`config.mk`:
```
export PLATFORM = asap7
export DESIGN_NAME = tff_counter
export DESIGN_NICKNAME = d
export VERILOG_FILES = /design/src/rtl/tff_counter_pkg.sv /design/src/rtl/tff_cell.sv /design/src/rtl/tff_counter.sv
export SDC_FILE = /design/constraint.sdc
export NUM_CORES = 1
export LEC_CHECK = 0
export ABC_AREA = 1
export BUFFER_PORTS_ARGS = -buffer_cell BUFx4_ASAP7_75t_R
export CELL_PAD_IN_SITES_DETAIL_PLACEMENT = 2
export CELL_PAD_IN_SITES_GLOBAL_PLACEMENT = 2
export CORE_MARGIN = 0.75
export CORE_UTILIZATION = 33
export CORNER = BC
export CTS_CLUSTER_SIZE = 14
export DETAILED_ROUTE_END_ITERATION = 7
export PLACE_DENSITY_LB_ADDON = 0.2
export RECOVER_POWER = 50
export SYNTH_ARGS = -nofsm -noshare
export SYNTH_HDL_FRONTEND = slang
export SYNTH_HIERARCHICAL = 1
export SYNTH_MINIMUM_KEEP_SIZE = 0
export SYNTH_SLANG_ARGS = --single-unit
export TNS_END_PERCENT = 10
```
`constraint.sdc`:
```
# times in ps, capacitances in fF
create_clock -name clk -period 366 [get_ports clk]
set_clock_uncertainty 15 [all_clocks]
set_input_delay 54.9 -clock clk [delete_from_list [all_inputs] [get_ports clk]]
set_output_delay 54.9 -clock clk [all_outputs]
set_load 1 [all_outputs]
```
`src/rtl/tff_counter_pkg.sv`:
```
`default_nettype none
// ============================================================================
//  Module      : tff_counter_pkg
//  Description : Mode encodings shared by the T-flop counter bank.
//  Revision    : 1.0  initial release
// ============================================================================
package tff_counter_pkg;

    localparam logic [1:0] MODE_HOLD = 2'b00;
    localparam logic [1:0] MODE_UP   = 2'b01;
    localparam logic [1:0] MODE_DOWN = 2'b10;
    localparam logic [1:0] MODE_MASK = 2'b11;

endpackage : tff_counter_pkg
`default_nettype wire

```
`src/rtl/tff_cell.sv`:
```
`default_nettype none
// ============================================================================
//  Module      : tff_cell
//  Description : One-bit T flip-flop with synchronous reset and enable.
//  Revision    : 1.0  initial release
// ============================================================================
module tff_cell (
    input  logic clk,
    input  logic reset,
    input  logic en,
    input  logic T,
    output logic Q
);

    // Toggle on T when enabled; reset wins over everything.
    always_ff @(posedge clk) begin
        if (reset) begin
            Q <= 1'b0;
        end else if (en) begin
            Q <= Q ^ T;
        end
    end

endmodule : tff_cell
`default_nettype wire

```
`src/rtl/tff_counter.sv`:
```
`default_nettype none
// ============================================================================
//  Module      : tff_counter
//  Description : WIDTH-bit bank of T flip-flops acting as a modulo up/down
//                counter with saturating parallel load and a raw toggle-mask
//                mode. The top level only computes per-cell toggle inputs.
//  Revision    : 1.0  initial release
// ============================================================================
module tff_counter
    import tff_counter_pkg::*;
#(
    parameter int WIDTH   = 4,
    parameter int MODULUS = 16
) (
    input  logic             clk,
    input  logic             reset,
    input  logic             en,
    input  logic [1:0]       mode,
    input  logic             load,
    input  logic [WIDTH-1:0] load_val,
    input  logic [WIDTH-1:0] t_mask,
    output logic [WIDTH-1:0] q,
    output logic             tc,
    output logic             wrap
);

    // Terminal value truncated to WIDTH bits; the modulus itself is kept one
    // bit wider so MODULUS == 2**WIDTH still compares correctly on load.
    localparam logic [WIDTH-1:0] C_TERM    = WIDTH'(MODULUS - 1);
    localparam logic [WIDTH:0]   C_MOD_EXT = (WIDTH+1)'(MODULUS);

    logic [WIDTH-1:0] q_q;
    logic [WIDTH-1:0] next_d;
    logic [WIDTH-1:0] w_toggle;
    logic [WIDTH-1:0] w_load_sat;
    logic             w_at_term;
    logic             w_at_zero;
    logic             wrap_d;
    logic             wrap_q;

    assign w_at_term  = (q_q == C_TERM);
    assign w_at_zero  = (q_q == '0);
    assign w_load_sat = ({1'b0, load_val} < C_MOD_EXT) ? load_val : C_TERM;

    // Next-state value and wrap pulse; load overrides the selected mode.
    always_comb begin
        next_d = q_q;
        wrap_d = 1'b0;
        if (load) begin
            next_d = w_load_sat;
        end else begin
            case (mode)
                MODE_HOLD: next_d = q_q;
                MODE_UP: begin
                    if (w_at_term) begin
                        next_d = '0;
                        wrap_d = 1'b1;
                    end else begin
                        next_d = q_q + WIDTH'(1);
                    end
                end
                MODE_DOWN: begin
                    if (w_at_zero) begin
                        next_d = C_TERM;
                        wrap_d = 1'b1;
                    end else begin
                        next_d = q_q - WIDTH'(1);
                    end
                end
                MODE_MASK: next_d = q_q ^ t_mask;
            endcase
        end
    end

    // Each cell flips exactly the bits that differ from the next value.
    assign w_toggle = q_q ^ next_d;

    generate
        for (genvar i = 0; i < WIDTH; i++) begin : g_cells
            tff_cell u_cell (
                .clk   (clk),
                .reset (reset),
                .en    (en),
                .T     (w_toggle[i]),
                .Q     (q_q[i])
            );
        end
    endgenerate

    // Wrap pulse register; disabled cycles clear any pending pulse.
    always_ff @(posedge clk) begin
        if (reset) begin
            wrap_q <= 1'b0;
        end else if (!en) begin
            wrap_q <= 1'b0;
        end else begin
            wrap_q <= wrap_d;
        end
    end

    assign q    = q_q;
    assign wrap = wrap_q;
    assign tc   = en & ~load & (((mode == MODE_UP)   & w_at_term) |
                                ((mode == MODE_DOWN) & w_at_zero));

endmodule : tff_counter
`default_nettype wire

```
# After elaboration in Yosys (flattened, before gate mapping)
# Cells that the tools add are included.
[word_totals]
elab_cells = 34
regBits = 5
output_inout_bits = 6
input_bits = 14
[op_classes]
n_addsub = 2
bitwise_logic = 13
n_mux = 7
reduce_logical = 3
eq_ne = 4
[ops]
columns = ["cell", "n"]
rows = [
  ["4-bit one-hot mux with 4 select lines", 1],
  ["4-bit two-way mux", 3],
  ["4-bit bitwise XOR", 2],
  ["4-bit by 1-bit adder with 4-bit output (second input constant)", 1],
  ["1-bit bitwise AND", 4],
  ["2-bit equality test (second input constant)", 2],
  ["4-bit equality test (second input constant)", 1],
  ["4-bit zero test", 1],
  ["4-bit by 1-bit subtractor with 4-bit output (second input constant)", 1],
  ["1-bit bitwise XOR", 4],
  ["3-bit OR reduction", 1],
  ["2-bit by 1-bit equality test with 1-bit output (second input constant)", 1],
  ["2-bit zero test", 1],
  ["1-bit two-way mux", 2],
  ["1-bit NOT", 2],
  ["1-bit one-hot mux with 2 select lines", 1],
  ["1-bit bitwise OR", 1],
]

# Logic depth before layout (Yosys ltp)
# Gate-level depths: netlist (run 1).
[depth]
word_depth = 6
ltp_mapped = 10
ltp_nobuf = 9

# Modules after synthesis
# The synthesis (run 1) kept the hierarchy.
[modules_own_cells]
columns = ["mod", "n_inst", "seq_area_each_um2", "area_each_um2", "cells_each"]
rows = [
  ["tff_counter", 1, 0.292, 5.118, 48],
  ["tff_cell", 4, 0.292, 0.933, 7],
]

# Least setup slack after synthesis (run 1)
# OpenSTA, ideal clock, no wires.
[synth_path]
path_kind = "flip-flop to flip-flop"
from = "register g_cells[1].u_cell.Q"
to = "register g_cells[1].u_cell.Q"
setup_time_ps = 15.3
path_stages_with_launch = 10
required_time_ps = 335.7
path_slack_ps = 160.8
synth_period_minus_slack_ps = 205.2
arrival_ps = 174.9
n_path_buf = 0
path_cell_list = "DFFHQNx1 -> INVx1 -> INVx1 -> AO21x1 -> AOI21x1 -> OAI21x1 -> XOR2x1 -> NAND2x2 -> OAI21x1 -> NOR2x2"
[synth_between]
elab_chain_len = 6
elab_cells_between_ends = 11
classes_between = "add/sub: 2; eq/ne: 1; mux: 4; bitwise: 3; reduce/logical: 1"
[synth_lines]
columns = ["element", "line", "source"]
rows = [
  ["from (decl)", "tff_cell.sv:12", "output logic Q"],
  ["from (signal assigned)", "tff_cell.sv:20", "Q <= Q ^ T;"],
  ["4-bit by 1-bit subtractor with 4-bit output, or another cell as far along", "tff_counter.sv:67", "next_d = q_q - WIDTH'(1);"],
  ["4-bit two-way mux (on tied branches)", "tff_counter.sv:63, tff_counter.sv:55", ""],
  ["4-bit one-hot mux with 4 select lines", "tff_counter.sv:52", "case (mode)"],
  ["4-bit two-way mux", "tff_counter.sv:49", "if (load) begin"],
  ["4-bit bitwise XOR (*)", "tff_counter.sv:76", "assign w_toggle = q_q ^ next_d;"],
  ["named net w_toggle[1]", "tff_counter.sv:34", "logic [WIDTH-1:0] w_toggle;"],
  ["1-bit bitwise XOR (*)", "tff_cell.sv:20", ""],
]
# Mark *: on every way through the listed nets, which the timed path passes. The rest lies on a longest branch.
# A chain may end at the register's enable or synchronous reset.

# Worst setup path in the final report (run 1)
[layout_path]
from = "register g_cells[1].u_cell.Q"
to = "output tc"
[layout_between]
elab_chain_len = 4
elab_cells_between_ends = 6
classes_between = "eq/ne: 1; bitwise: 4; reduce/logical: 1"
[layout_lines]
columns = ["element", "line", "source"]
rows = [
  ["4-bit equality test or 4-bit zero test (tied branches)", "tff_counter.sv:41, tff_counter.sv:42", ""],
  ["1-bit bitwise AND (on tied branches)", "tff_counter.sv:103, tff_counter.sv:104", ""],
  ["1-bit bitwise OR (*)", "tff_counter.sv:103", "assign tc = en & ~load & (((mode == MODE_UP) & w_at_term) |"],
  ["1-bit bitwise AND (*)", "tff_counter.sv:103", ""],
  ["to (decl)", "tff_counter.sv:23", "output logic tc,"],
]
# Mark *: on every way between the ends. The rest lies on a longest branch, timed or not.

==> out/results.tsv, run 1 <==
stage	metric	value	unit
run_status	status	complete, no violations	
clocking	Setup Buffers After CTS	0	
yosys	synthesized flop and latch total	5	
routing	M4 WL	16	microns
cells_and_area	# nets final	113	
routing	# DRC	0	
worst_setup_path	Worst EP arrival	188	ps
yosys	sequential area share after synthesis	0.1647	
global_routing	largest net degree at the start of global routing	8	
floorplanning	Die Y	6.678	microns
routing	drt wl/cell	1.313	microns
worst_setup_path	CP endpoint kind	primary output	
timing	RSZ-0062 raised after global routing	false	
yosys	synth warn	36	
cells_and_area	share of cells above drive strength 1	0.4898	
worst_setup_path	crit path kind	flop to primary output	
worst_setup_path	max incr delay on CP	45	ps
cells_and_area	diode count	0	
floorplanning	Core Area	24.93	sq um
floorplanning	die width	6.678	microns
floorplanning	row count	18	
placed_design	RePlAce Congestion	0.4745	
clocking	Num CTS Buffers	3	
clocking	H-tree levels	1	
clocking	CTS clk-pin slew, worst paths	10	ps
placed_design	hpwl dp	153.8	microns
timing	Hold WS	31.90	ps
timing	Setup-failing EPs final	0	
yosys	Post-Synthesis Cells	76	
floorplanning	Initial Utilization	0.3550	
timing	worst slew pin tran	42.88	ps
routing	Routed Antenna Nets	0	
cells_and_area	most frequent cells in the layout	19 x BUFx4, 15 x INVx1, 8 x OAI21x1	
clocking	TritonCTS clock tree	done	
flow_run	max-cap violations	0	
worst_setup_path	critical path cell sequence	INVx1 -> NOR2x1 -> AND2x2 -> AND3x1 -> OAI21x1 -> INVx1 -> BUFx4	
clocking	CTS Hold Bufs	0	
clocking	CTS root buf	BUFx2	
floorplanning	die area	44.60	sq um
timing	fmax	3885	MHz
yosys	Syn Area/Cell	0.1164	sq um
cells_and_area	Layout fillers	183	
worst_setup_path	CP most frequent cell	INVx1	
global_routing	Total GRT Usage	0.05421	
worst_hold_path	worst min path class	flop to flop	
timing	final worst-path cycle share	0.7033	
clocking	Clock Sinks	5	
cells_and_area	commonest non-fill, non-tap cell in the layout	BUFx4	
power_and_ir_drop	Leakage	7.769	nW
routing	vias per inst	4.746	
worst_setup_path	cell family with most CP delay	simple AND/OR/NAND/NOR gates	
routing	Iteration-0 DRC Markers	1	
routing	M2 WL	62	microns
routing	M3 WL	91	microns
worst_setup_path	CP startpoint kind	flop	
global_routing	vias in the first global route	724	
timing	setup tns final	0	ps
clocking	clk buf depth	2	
worst_setup_path	cell at the slowest stage of the critical path	DFFHQNx1	
routing	routed vias	636	
routing	total wire length	176	microns
yosys	Synth Flop Type	DFFHQNx1	
yosys	Synth Cell Area	8.850	sq um
clocking	post-CTS resize count	0	
global_routing	gr ovfl total	0	
floorplanning	I/O Pins	20	
yosys	syn_nets	90	
global_routing	global-route wire length before repair	294	microns
cells_and_area	Area growth syn-to-layout	34.76	%
timing	Final Slew Violations	0	
worst_setup_path	Worst Path Buf+Inv	3	
yosys	post-synthesis cell type count	25	
worst_setup_path	worst-path fanout max	6	
worst_setup_path	WP data required	296	ps
timing	Hold Violations, Final	0	
timing	Slew HR	0.8660	
timing	minimum clock period	257.4	ps
placed_design	Port Buf Inserts	19	
yosys	Post-synth ARST share	0	
clocking	worst skew pair latency	27	ps
power_and_ir_drop	P per Cell Area	8622	nW/um^2
routing	number of iterations in the first detailed-routing pass	2	
power_and_ir_drop	maximum vdd drop	0.003709	V
==> sequential cells by signal, indices dropped and copies added, names as in the netlist <==
register and flops:
g_cells.u_cell/Q 4, wrap 1
==> worst reg2reg max path: cells and delay by family, from the launching register on <==
kind	cells	stage delay, ps
AND/OR/NAND/NOR	4	50
XOR/XNOR	1	21
AO/OA/AOI/OAI	2	24
flip-flops	1	45
buffers and inverters	2	48
==> metrics by stage <==
step | util | area [sq um] | total power, mW | setup WS (ps) | instances
floorplan | - | 8.850 | 0.06770 | 160.8 | 76
global placement | 0.4690 | 11.69 | 0.08006 | 138.9 | 130
detailed placement | 0.4690 | 11.69 | 0.08066 | 137.6 | 130
CTS | 0.4807 | 11.98 | 0.1046 | 106.6 | 134
global route | 0.4784 | 11.93 | 0.1071 | 98.52 | 134
finish | 0.4784 | 11.93 | 0.1028 | 108.6 | 134
==> cell type report <==
cell class / instances / area, sq um / area share
multi-input cells: 53 / 6.371 / 0.5342
repair buffers: 19 / 1.939 / 0.1626
flip-flops and latches: 5 / 1.458 / 0.1222
well taps: 36 / 1.050 / 0.08802
inverters: 17 / 0.8165 / 0.06846
clock buffers: 4 / 0.2916 / 0.02445
==> power breakdown <==
part           internal (mW)  leakage (nW)  switching [mW]
registers             0.0236         0.811         0.00222
clock network         0.0143         0.174         0.00938
logic                 0.0271          6.78          0.0262
total                 0.0650          7.77          0.0378
==> cells in the mapped netlist (2+ instances only) <==
cell | number | area share
AO21x1 | 3 | 0.030
NOR2x2 | 6 | 0.099
AND2x4 | 4 | 0.066
AND2x2 | 3 | 0.030
NOR2x1 | 4 | 0.040
XOR2x2 | 2 | 0.036
XNOR2x2 | 2 | 0.036
NAND2x1 | 2 | 0.020
INVx1 | 15 | 0.074
DFFHQNx1 | 5 | 0.16
XOR2x1 | 2 | 0.040
AOI21x1 | 3 | 0.040
OAI21x1 | 8 | 0.11
NAND2x2 | 4 | 0.066
AND3x1 | 3 | 0.030
==> per-layer routing <==
metal  GRT usage  vias up  part of all wire
M5       0.01420        0             0.034
M3        0.1243       23              0.52
M4       0.02935        8             0.091
M1             -      277                 -
M6             0        0                 0
M7             0        -                 0
M2       0.09329      328              0.35
==> path summary, 6_finish.rpt <==
check | from | end | slack, ps | cells past startpoint
worst max register to register | g_cells[1].u_cell/Q$_SDFFE_PP0P_ | g_cells[1].u_cell/Q$_SDFFE_PP0P_ | 156 | 9
worst min-delay path | g_cells[0].u_cell/Q$_SDFFE_PP0P_ | g_cells[0].u_cell/Q$_SDFFE_PP0P_ | 32 | 2
worst max-delay path | g_cells[1].u_cell/Q$_SDFFE_PP0P_ | tc | 109 | 7
worst min register to register | g_cells[0].u_cell/Q$_SDFFE_PP0P_ | g_cells[0].u_cell/Q$_SDFFE_PP0P_ | 32 | 2
==> kinds of logic (layout without fill, tap and decap cells) <==
kind of cell	Yosys count	count (layout)	share of synthesized area
simple gates	30	30	0.3987
buf+inv	18	40	0.1087
compound gates	17	17	0.2158
xor+xnor	6	6	0.1120
flops	5	5	0.1647
(Power assumes the default switching activity.)
==> run 2: changes to the inputs <==
--- a/config.mk
+++ b/config.mk
@@ -10,7 +10,7 @@
 export CELL_PAD_IN_SITES_DETAIL_PLACEMENT = 2
 export CELL_PAD_IN_SITES_GLOBAL_PLACEMENT = 2
 export CORE_MARGIN = 0.75
-export CORE_UTILIZATION = 33
+export CORE_UTILIZATION = 28
 export CORNER = BC
 export CTS_CLUSTER_SIZE = 14
 export DETAILED_ROUTE_END_ITERATION = 7
==> constraint.sdc (replaced) <==
# times in ps, capacitances in fF
create_clock -name clk -period 235 [get_ports clk]
set_clock_uncertainty 15 [all_clocks]
set_input_delay 35.25 -clock clk [delete_from_list [all_inputs] [get_ports clk]]
set_output_delay 35.25 -clock clk [all_outputs]
set_load 1 [all_outputs]
==> out/results.tsv, run 2 (synthesis gave the netlist of run 1 again) <==
stage	metric	value	unit	change
cells_and_area	commonest non-fill, non-tap cell in the layout	BUFx4		
cells_and_area	max reg flops	4		unchanged
worst_setup_path	crit path kind	flop to primary output		
timing	minimum clock period	223.9	ps	
worst_hold_path	Min-Delay Endpoint	g_cells[0].u_cell/Q$_SDFFE_PP0P_		
clocking	H-tree levels	1		unchanged
clocking	worst skew pair latency	26	ps	about the same
timing	Slew HR	0.9035		+0.03746
floorplanning	Initial Utilization	0.2918		-0.06314
floorplanning	row count	20		+2
timing	fmax	4467	MHz	
timing	setup tns final	0	ps	unchanged
global_routing	vias in the first global route	695		-4.0%
timing	Setup-failing EPs final	0		unchanged
cells_and_area	share of cells above drive strength 1	0.5294		+0.03962
timing	RSZ-0062 raised after global routing	false		
timing	Final Slew Violations	0		unchanged
clocking	clk buf depth	2		unchanged
routing	total wire length	179	microns	+1.7%
worst_setup_path	cell family with most CP delay	simple AND/OR/NAND/NOR gates		
power_and_ir_drop	P per Cell Area	13190	nW/um^2	+53%
routing	routed vias	660		+3.8%
placed_design	RePlAce Congestion	0.4584		-3.4%
worst_setup_path	Worst Path Buf+Inv	3		unchanged
routing	M2 WL	70	microns	+13%
floorplanning	Die Y	7.122	microns	+6.6%
global_routing	global-route wire length before repair	308	microns	+4.8%
routing	Routed Antenna Nets	0		unchanged
worst_setup_path	FF-to-FF path depth	9		unchanged
clocking	CTS clk-pin slew, worst paths	9	ps	about the same
global_routing	Total GRT Usage	0.04897		-0.005240
routing	vias per inst	4.648		-2.1%
power_and_ir_drop	Final Total Pwr	0.1646	mW	+60%
worst_setup_path	worst-path fanout max	6		unchanged
worst_hold_path	Hold Startpoint	reset		
clocking	CTS Hold Bufs	0		unchanged
worst_setup_path	WP data required	185	ps	-111 ps
routing	number of iterations in the first detailed-routing pass	2		unchanged
floorplanning	die width	7.122	microns	+6.6%
clocking	CTS root buf	BUFx2		
clocking	Clock Sinks	5		unchanged
routing	M4 WL	9	microns	-44%
power_and_ir_drop	Leakage	8.333	nW	+7.3%
worst_setup_path	CP startpoint kind	flop		
timing	worst slew pin tran	30.89	ps	-11.99 ps
cells_and_area	Area growth syn-to-layout	41.02	%	
floorplanning	Core Area	30.33	sq um	+22%
cells_and_area	most frequent cells in the layout	19 x BUFx4, 13 x INVx1, 8 x OAI21x1		
global_routing	gr ovfl total	0		unchanged
run_status	status	complete, no violations		
floorplanning	die area	50.72	sq um	+14%
power_and_ir_drop	maximum vdd drop	0.007135	V	+92%
timing	final worst-path cycle share	0.9527		
worst_hold_path	worst min path class	primary input to flop		
placed_design	hpwl dp	160.9	microns	+4.6%
worst_setup_path	CP startpoint	g_cells[1].u_cell/Q$_SDFFE_PP0P_		
clocking	Num CTS Buffers	3		unchanged
floorplanning	I/O Pins	20		unchanged
timing	Worst Setup Slack, final	11.12	ps	-97.46 ps
routing	Iteration-0 DRC Markers	6		+5
cells_and_area	diode count	0		unchanged
routing	drt wl/cell	1.261	microns	-4.0%
cells_and_area	Final Util	0.4115		-0.06682
placed_design	Worst Setup Slack post-DPL	21.72	ps	-115.9 ps
worst_setup_path	CP endpoint kind	primary output		
worst_setup_path	cell at the slowest stage of the critical path	DFFHQNx1		
cells_and_area	# nets final	117		+3.5%
worst_setup_path	R2R Path End	g_cells[1].u_cell/Q$_SDFFE_PP0P_		
placed_design	Port Buf Inserts	19		unchanged
routing	M3 WL	96	microns	+5.5%
worst_setup_path	max incr delay on CP	45	ps	about the same
routing	# DRC	0		unchanged
worst_setup_path	RR Startpoint	g_cells[1].u_cell/Q$_SDFFE_PP0P_		
worst_setup_path	Worst EP arrival	174	ps	-14 ps
timing	Hold Violations, Final	0		unchanged
cells_and_area	Largest Register	g_cells.u_cell/Q		
global_routing	largest net degree at the start of global routing	8		unchanged
worst_setup_path	flop2flop setup slack	42	ps	-114 ps
worst_setup_path	critical path cell sequence	INVx2 -> NOR2x1 -> AND2x2 -> AND3x1 -> OAI21x1 -> INVx1 -> BUFx4		
flow_run	max-cap violations	0		unchanged
clocking	TritonCTS clock tree	done		
worst_hold_path	Worst Hold Depth	4		+2
==> run 2: cell count changes in the layout (fill, tap and decap cells not counted) <==
cell,previous run,this run
INVx1,15,13
AND2x4,3,4
AND2x2,4,3
BUFx3,0,4
INVx2,1,3
==> run 2: report_power, final <==
part	total, mW	internal [mW]	switching, mW
Sequential	0.0402	0.0369	0.00338
Combinational	0.0889	0.0468	0.0420
Clock	0.0355	0.0223	0.0132
==> run 2: tightest hold or removal path, stage by stage <==
cell and delay [ps]:
BUFx4 17, INVx1 7, OAI21x1 6, NOR2x2 5
==> run 2: repair_timing <==
action                                  in CTS  in global routing
resized for setup                            2                  0
hold endpoints to repair                     0                  0
setup buffers                                0                  4
endpoints found under the setup margin       1                  1
pin swaps                                    0                  0
==> run 2: stage by stage <==
step                      cell area [sq um]  cells  hold slack, ps
after floorplan                       8.850     76           25.04
after global routing                  12.48    142           19.73
after detailed placement              11.81    134           32.97
after global placement                11.81    134           31.57
final                                 12.48    142           19.01
after CTS                             12.13    138           18.70
==> run 2: layer usage <==
layer,GRT usage,share of wire,vias to the layer above
M7,0,0,-
M6,0,0,0
M5,0.003478,0.011,0
M4,0.02353,0.050,8
M3,0.1097,0.54,28
M2,0.09752,0.39,339
M1,-,-,285
==> run 2: final cells by class <==
| cell class | count | area, sq um |
|---|---|---|
| repair buffers | 23 | 2.289 |
| multi-input cells | 53 | 6.430 |
| clock buffers | 4 | 0.2916 |
| inverters | 17 | 0.8456 |
| flip-flops and latches | 5 | 1.458 |
| well taps | 40 | 1.166 |
| fillers | 201 | 17.85 |
==> run 2: how the worst max path moves through the flow <==
stage	cells past startpoint	endpoint
final	7	tc
after global routing	7	tc
after CTS	7	tc
after detailed placement	9	g_cells[1].u_cell/Q$_SDFFE_PP0P_
after global placement	9	g_cells[1].u_cell/Q$_SDFFE_PP0P_
after floorplan	9	g_cells[1].u_cell/Q$_SDFFE_PP0P_
